## config.mk

```make
export PLATFORM = ihp-sg13g2
export DESIGN_NAME = board_dispatcher_flat
export DESIGN_NICKNAME = d
export VERILOG_FILES = /design/src/rtl/chess_pkg.sv /design/src/rtl/board_dispatcher_if.sv /design/src/rtl/board_dispatcher_sweep_timer.sv /design/src/rtl/board_dispatcher.sv /design/src/flat_wrapper.sv
export SDC_FILE = /design/constraint.sdc
export NUM_CORES = 1
export LEC_CHECK = 0
export ABC_AREA = 1
export BUFFER_PORTS_ARGS = -buffer_cell sg13g2_buf_2
export CAP_MARGIN = 30
export CORE_MARGIN = 22
export CORE_UTILIZATION = 48
export DETAILED_ROUTE_END_ITERATION = 10
export GPL_TIMING_DRIVEN = 0
export PLACE_DENSITY_LB_ADDON = 0.05
export SETUP_SLACK_MARGIN = 0.4
export SLEW_MARGIN = 20
export SYNTH_ARGS = -nofsm -noshare
export SYNTH_HDL_FRONTEND = slang
export SYNTH_SLANG_ARGS = --single-unit
export TNS_END_PERCENT = 1
```

## constraint.sdc

```tcl
create_clock -name clk -period 17 [get_ports clk]
set_clock_uncertainty 0.05 [all_clocks]
set_input_delay 1.7 -clock clk [delete_from_list [all_inputs] [get_ports clk]]
set_output_delay 1.7 -clock clk [all_outputs]
set_load 0.05 [all_outputs]
```

## src/rtl/chess_pkg.sv

```systemverilog
// Shared move-generator definitions: board geometry, piece codes,
// row constants and the dispatcher state enumeration.
package chess_pkg;

  localparam int NCOL = 8;
  localparam int NROW = 8;
  localparam int SQW  = 4;
  localparam int COLW = NROW * SQW;

  typedef enum logic [2:0] {
    EMPTY  = 3'o0,
    PAWN   = 3'o1,
    KNIGHT = 3'o2,
    BISHOP = 3'o3,
    ROOK   = 3'o4,
    QUEEN  = 3'o5,
    KING   = 3'o6
  } piece_t;

  localparam int COLOR_BIT = 3;

  localparam logic [2:0] ROW1 = 3'd0;
  localparam logic [2:0] ROW2 = 3'd1;
  localparam logic [2:0] ROW3 = 3'd2;
  localparam logic [2:0] ROW4 = 3'd3;
  localparam logic [2:0] ROW5 = 3'd4;
  localparam logic [2:0] ROW6 = 3'd5;
  localparam logic [2:0] ROW7 = 3'd6;
  localparam logic [2:0] ROW8 = 3'd7;

  localparam logic [8:0] PVOID = 9'h1FF;

  typedef enum logic [1:0] {
    IDLE,
    LOAD,
    ARM,
    WAIT
  } disp_state_t;

endpackage

```

## src/rtl/board_dispatcher_if.sv

```systemverilog
// Controller-to-dispatcher board handshake.
interface board_dispatcher_if;
  import chess_pkg::*;

  logic                      brd_valid;
  logic                      brd_ready;
  logic [NCOL*COLW-1:0]      brd_data;
  logic                      brd_side;

  modport master (
    output brd_valid,
    output brd_data,
    output brd_side,
    input  brd_ready
  );

  modport slave (
    input  brd_valid,
    input  brd_data,
    input  brd_side,
    output brd_ready
  );

endinterface

```

## src/rtl/board_dispatcher_sweep_timer.sv

```systemverilog
// WAIT-state cycle counter with settle window and timeout detect.
module sweep_timer #(
  parameter int SETTLE    = 2,
  parameter int TO_CYCLES = 1023,
  parameter int CNTW      = 10
) (
  input  logic clk,
  input  logic rst,
  input  logic clear,
  input  logic en,
  output logic settle_ok,
  output logic expired
);

  logic [CNTW-1:0] cnt;

  always_ff @(posedge clk or posedge rst) begin
    if (rst) begin
      cnt <= '0;
    end else if (clear) begin
      cnt <= '0;
    end else if (en) begin
      cnt <= cnt + 1'b1;
    end
  end

  assign settle_ok = cnt >= CNTW'(SETTLE);
  assign expired   = cnt == CNTW'(TO_CYCLES);

endmodule

```

## src/rtl/board_dispatcher.sv

```systemverilog
// Streams one board into the column units and waits for the sweep.
module board_dispatcher
  import chess_pkg::*;
#(
  parameter int SETTLE    = 2,
  parameter int TO_CYCLES = 1023,
  parameter int CNTW      = 10
) (
  input  logic                clk,
  input  logic                rst,
  board_dispatcher_if.slave   brd,
  output logic [COLW-1:0]     col_bstate,
  output logic [NCOL-1:0]     col_load,
  output logic                col_side,
  output logic                newboard,
  input  logic [NCOL-1:0]     col_done,
  output logic                sweep_done,
  output logic                sweep_timeout,
  output logic                busy
);

  localparam int CIW = $clog2(NCOL);

  disp_state_t          state;
  disp_state_t          state_n;
  logic [NCOL*COLW-1:0] buf_q;
  logic [CIW-1:0]       col;
  logic                 accept;
  logic                 settle_ok;
  logic                 expired;
  logic                 fin;

  assign accept = (state == IDLE) && brd.brd_valid && brd.brd_ready;
  assign fin    = settle_ok && (&col_done);

  sweep_timer #(
    .SETTLE    (SETTLE),
    .TO_CYCLES (TO_CYCLES),
    .CNTW      (CNTW)
  ) u_timer (
    .clk       (clk),
    .rst       (rst),
    .clear     (state == ARM),
    .en        (state == WAIT),
    .settle_ok (settle_ok),
    .expired   (expired)
  );

  always_comb begin
    state_n = state;
    unique case (state)
      IDLE: if (accept) state_n = LOAD;
      LOAD: if (col == CIW'(NCOL - 1)) state_n = ARM;
      ARM:  state_n = WAIT;
      WAIT: if (fin || expired) state_n = IDLE;
      default: state_n = IDLE;
    endcase
  end

  always_ff @(posedge clk or posedge rst) begin
    if (rst) begin
      state         <= IDLE;
      buf_q         <= '0;
      col           <= '0;
      col_side      <= 1'b0;
      col_bstate    <= '0;
      col_load      <= '0;
      newboard      <= 1'b0;
      sweep_done    <= 1'b0;
      sweep_timeout <= 1'b0;
      busy          <= 1'b0;
      brd.brd_ready <= 1'b0;
    end else begin
      state         <= state_n;
      // ready never overlaps the accepting edge, so one board per handshake
      brd.brd_ready <= (state == IDLE) && !accept;
      busy          <= state_n != IDLE;
      col_load      <= '0;
      newboard      <= state == ARM;
      sweep_done    <= (state == WAIT) && fin;
      sweep_timeout <= (state == WAIT) && !fin && expired;
      if (accept) begin
        buf_q    <= brd.brd_data;
        col_side <= brd.brd_side;
        col      <= '0;
      end
      if (state == LOAD) begin
        col_bstate <= buf_q[int'(col)*COLW +: COLW];
        col_load   <= NCOL'(1) << col;
        col        <= col + 1'b1;
      end
    end
  end

endmodule

```

## src/flat_wrapper.sv

```systemverilog
// flat-port wrapper written by rule: the top's interface ports become plain ports
module board_dispatcher_flat import chess_pkg::*;
#(
  parameter int SETTLE    = 2,
  parameter int TO_CYCLES = 1023,
  parameter int CNTW      = 10
)
  (clk, rst, col_bstate, col_load, col_side, newboard, col_done, sweep_done, sweep_timeout, busy, brd_brd_valid, brd_brd_data, brd_brd_side, brd_brd_ready);
  board_dispatcher_if brd_i ();
  input  logic clk;
  input  logic rst;
  output logic [COLW-1:0] col_bstate;
  output logic [NCOL-1:0] col_load;
  output logic col_side;
  output logic newboard;
  input  logic [NCOL-1:0] col_done;
  output logic sweep_done;
  output logic sweep_timeout;
  output logic busy;
  input wire logic [$bits(brd_i.brd_valid)-1:0] brd_brd_valid;
  input wire logic [$bits(brd_i.brd_data)-1:0] brd_brd_data;
  input wire logic [$bits(brd_i.brd_side)-1:0] brd_brd_side;
  output wire logic [$bits(brd_i.brd_ready)-1:0] brd_brd_ready;
  assign brd_i.brd_valid = brd_brd_valid;
  assign brd_i.brd_data = brd_brd_data;
  assign brd_i.brd_side = brd_brd_side;
  assign brd_brd_ready = brd_i.brd_ready;
  board_dispatcher #(.SETTLE(SETTLE), .TO_CYCLES(TO_CYCLES), .CNTW(CNTW)) u_core (.clk(clk), .rst(rst), .brd(brd_i), .col_bstate(col_bstate), .col_load(col_load), .col_side(col_side), .newboard(newboard), .col_done(col_done), .sweep_done(sweep_done), .sweep_timeout(sweep_timeout), .busy(busy));
endmodule
```

==> flow_summary_export.csv <==
group,metric,value,unit
synthesis,synth_ff_type,"dfrbpq_1",
power_and_ir_drop,switching_share,25.8,%
critical_path,cp-start-kind,"input pin",
finish,area_growth,23.6,%
clock_tree,cts_sinks,317,
timing,relSlewSlack,81.8,%
timing,setup_viol_count_final,0,
synthesis,synthTopCellsByCount,"dfrbpq_1, mux2_1, nand2_1",
clock_tree,clk_pin_slew_worst_paths,30,ps
placement,io_buffer_count,313,
synthesis,synth_area_leader_cell,"dfrbpq_1",
synthesis,synth_area_leaders,"dfrbpq_1, mux2_1, nand2_1",
power_and_ir_drop,clock_power_share,20.3,%
power_and_ir_drop,power_switching,763,uW
floorplan,die_w,270,um
timing,drv_fanout,0,
critical_path,crit_path_max_fanout,8,
grt,overflow,0,
synthesis,yosysSeqAreaShare,63.3,%
drt,dr_wl_metal4,1700,um
drt,vias,10100,
synthesis,synth-seq-cells,317,
hold_path,worstHoldStart,"u_core.col_bstate[11]",
timing,tightest_slew,457,ps
grt,grt_max_degree,9,
finish,diodes,0,
timing,finalSetupTns,0,ps
clock_tree,clk_latency,300,ps
synthesis,synth.most_common_cell,"dfrbpq_1",
drt,wl_metal3,34700,um
grt,grt_pass1_vias,11200,
run_status,status,"finished clean",
synthesis,synth.distinct_cells,21,
synthesis,syn_avg_cell_area,23.3,um2
synthesis,syn_nets,1323,
power_and_ir_drop,p_per_area,97.5,mW/mm2
power_and_ir_drop,leakage,1470,nW
clock_tree,cts_setup_buffers,0,
drt,wire_per_inst,45.9,um
finish,nets,1810,
grt,antenna_found_initial,0,
drt,routed_wl,70700,um
placement,gp_congestion,0.568,
power_and_ir_drop,p_total,2.96,mW
finish,fill_cells,2494,
placement,dp_hpwl,57200,um
placement,pre_cts_slack,13460,ps
floorplan,rows,59,
floorplan,dieHeight,270,um
timing,finalWorstSetupSlack,13770,ps
floorplan,core_area,0.0503,mm2
finish,final_core_util,60.3,%
critical_path,worstSetupPathType,"input pin to register",
drt,post-route-drc-count,0,
clock_tree,cts.hold.buffers_added,0,
finish,final-seq-area,0.0155,mm2
finish,multiInputGateArea,0.00820,mm2
power_and_ir_drop,power_frac_seq,54.1,%
drt,drtIter0Drc,497,
floorplan,die-area,0.0729,mm2
floorplan,start_util,48.8,%
timing,drv_slew,0,
synthesis,yosysWarnings,1,
clock_tree,cts_resized,0,
drt,metal2Wirelength,34300,um
synthesis,netlist.area_leader.share,63.3,%
timing,hold_viol,0,
clock_tree,root_buffer,"buf_8",
critical_path,r2r_start,"u_core.col[0]",
clock_tree,cts_max_level,3,
drt,antenna_left,0,
hold_path,min_path_type,"register to register",
timing,post-route-period-util,19.0,%
clock_tree,tritoncts,"done",
timing,rsz0062_at_grt,"false",
drt,avgViaCountPerCell,6.55,
critical_path,endpoint_kind,"register",
critical_path,startpoint,"brd_brd_valid",
grt,grt_usage,12.5,%
drt,drtPass1Iterations,4,
synthesis,synth_area,0.0245,mm2
clock_tree,clockBufferDepth,3,
critical_path,arrival,3360,ps
critical_path,critPathRequiredTime,17130,ps
power_and_ir_drop,pwr-share-comb,25.5,%
flow_run,cap_violations,0,
finish,drive_gt1_share,27.0,%
synthesis,syn_inst,1055,
floorplan,tap_cells,0,
clock_tree,numCtsBuffers,49,
power_and_ir_drop,peakVddDrop,2.04,mV
floorplan,io_pins,314,
timing,final.min_clock_period,3230,ps
grt,grt_pass1_wl,97900,um
power_and_ir_drop,internal-power,2.19,mW
timing,max_freq,0.310,GHz
## kinds of logic after synthesis
kind of cell / after synthesis / share of synthesized area [%]
flip-flops: 317 / 63.3
multiplexers: 261 / 19.3
AND/OR/NAND/NOR: 201 / 6.97
AO/OA/AOI/OAI: 169 / 7.12
buffers and inverters: 107 / 3.30
## sequential cells by signal, indices dropped and copies added (netlist names), 2 cells and up
name                count
u_core.col              3
u_core.u_timer.cnt     10
u_core.buf_q          256
u_core.col_load         8
u_core.col_bstate      32
u_core.state            2
## power groups by stage
stage	clock [mW]	combinational (mW)	sequential, mW
final	0.601	0.755	1.60
after CTS	0.599	0.754	1.60
after floorplan	0	0.410	1.66
after global placement	0	0.703	1.63
after global routing	0.623	0.815	1.62
after detailed placement	0	0.750	1.60
## worst max-delay path: stages
cell     delay [ps]
buf_2            50
nand2_1          80
nor2b_1         150
buf_2           150
buf_2           140
buf_1           350
buf_2           200
buf_1           300
mux2_1          230
## layout by cell type, fill, tap and decap left out, types with 2 or more instances in the layout
master | Yosys | layout
o21ai_1 | 41 | 41
nand3_1 | 37 | 37
buf_8 | 0 | 10
nor2b_1 | 22 | 22
mux2_1 | 261 | 261
a221oi_1 | 22 | 22
buf_16 | 0 | 40
a21oi_1 | 53 | 53
buf_4 | 2 | 2
buf_1 | 26 | 149
inv_1 | 33 | 33
nor2_1 | 23 | 23
inv_2 | 3 | 3
nand4_1 | 30 | 30
nand2_2 | 2 | 2
nand2b_1 | 3 | 3
buf_2 | 43 | 356
nor3_2 | 2 | 2
dfrbpq_1 | 317 | 317
nand2_1 | 80 | 80
a22oi_1 | 53 | 53
## metal layers
metal	part of all wire (%)	GRT usage (%)	up-vias
Metal1	-	-	5032
Metal5	0.051	0	-
Metal4	2.4	0.350	2
Metal3	49	22.0	164
Metal2	48	28.3	4901
## cell type report
| cell class | instances | share of cell area (%) |
|---|---|---|
| clock buffers | 50 | 6.76 |
| inverters | 36 | 0.664 |
| plain buffers | 71 | 2.00 |
| repair buffers | 436 | 12.3 |
| flip-flops and latches | 317 | 51.2 |
| multi-input cells | 631 | 27.0 |
## stage by stage
step	instances	hold WS (ps)	cell area [um2]
2_1_floorplan	1055	230	24500
3_3_place_gp	1368	239	27400
3_5_place_dp	1491	243	28300
4_1_cts	1541	253	30300
5_1_grt	1541	269	30300
6_report	1541	253	30300
## path summary, 6_finish.rpt
check,end,slack [ps],depth (start not counted)
setup / recovery,u_core.buf_q[150],13770,9
hold / removal,u_core.col_bstate[11],250,2
setup reg to reg,u_core.col_bstate[13],14930,13
hold reg to reg,u_core.col_bstate[11],250,2
max in group asynchronous,u_core.buf_q[184],14200,6
min in group asynchronous,u_core.col_bstate[17],2060,4
No activity file was read; power rests on OpenSTA's default activity.
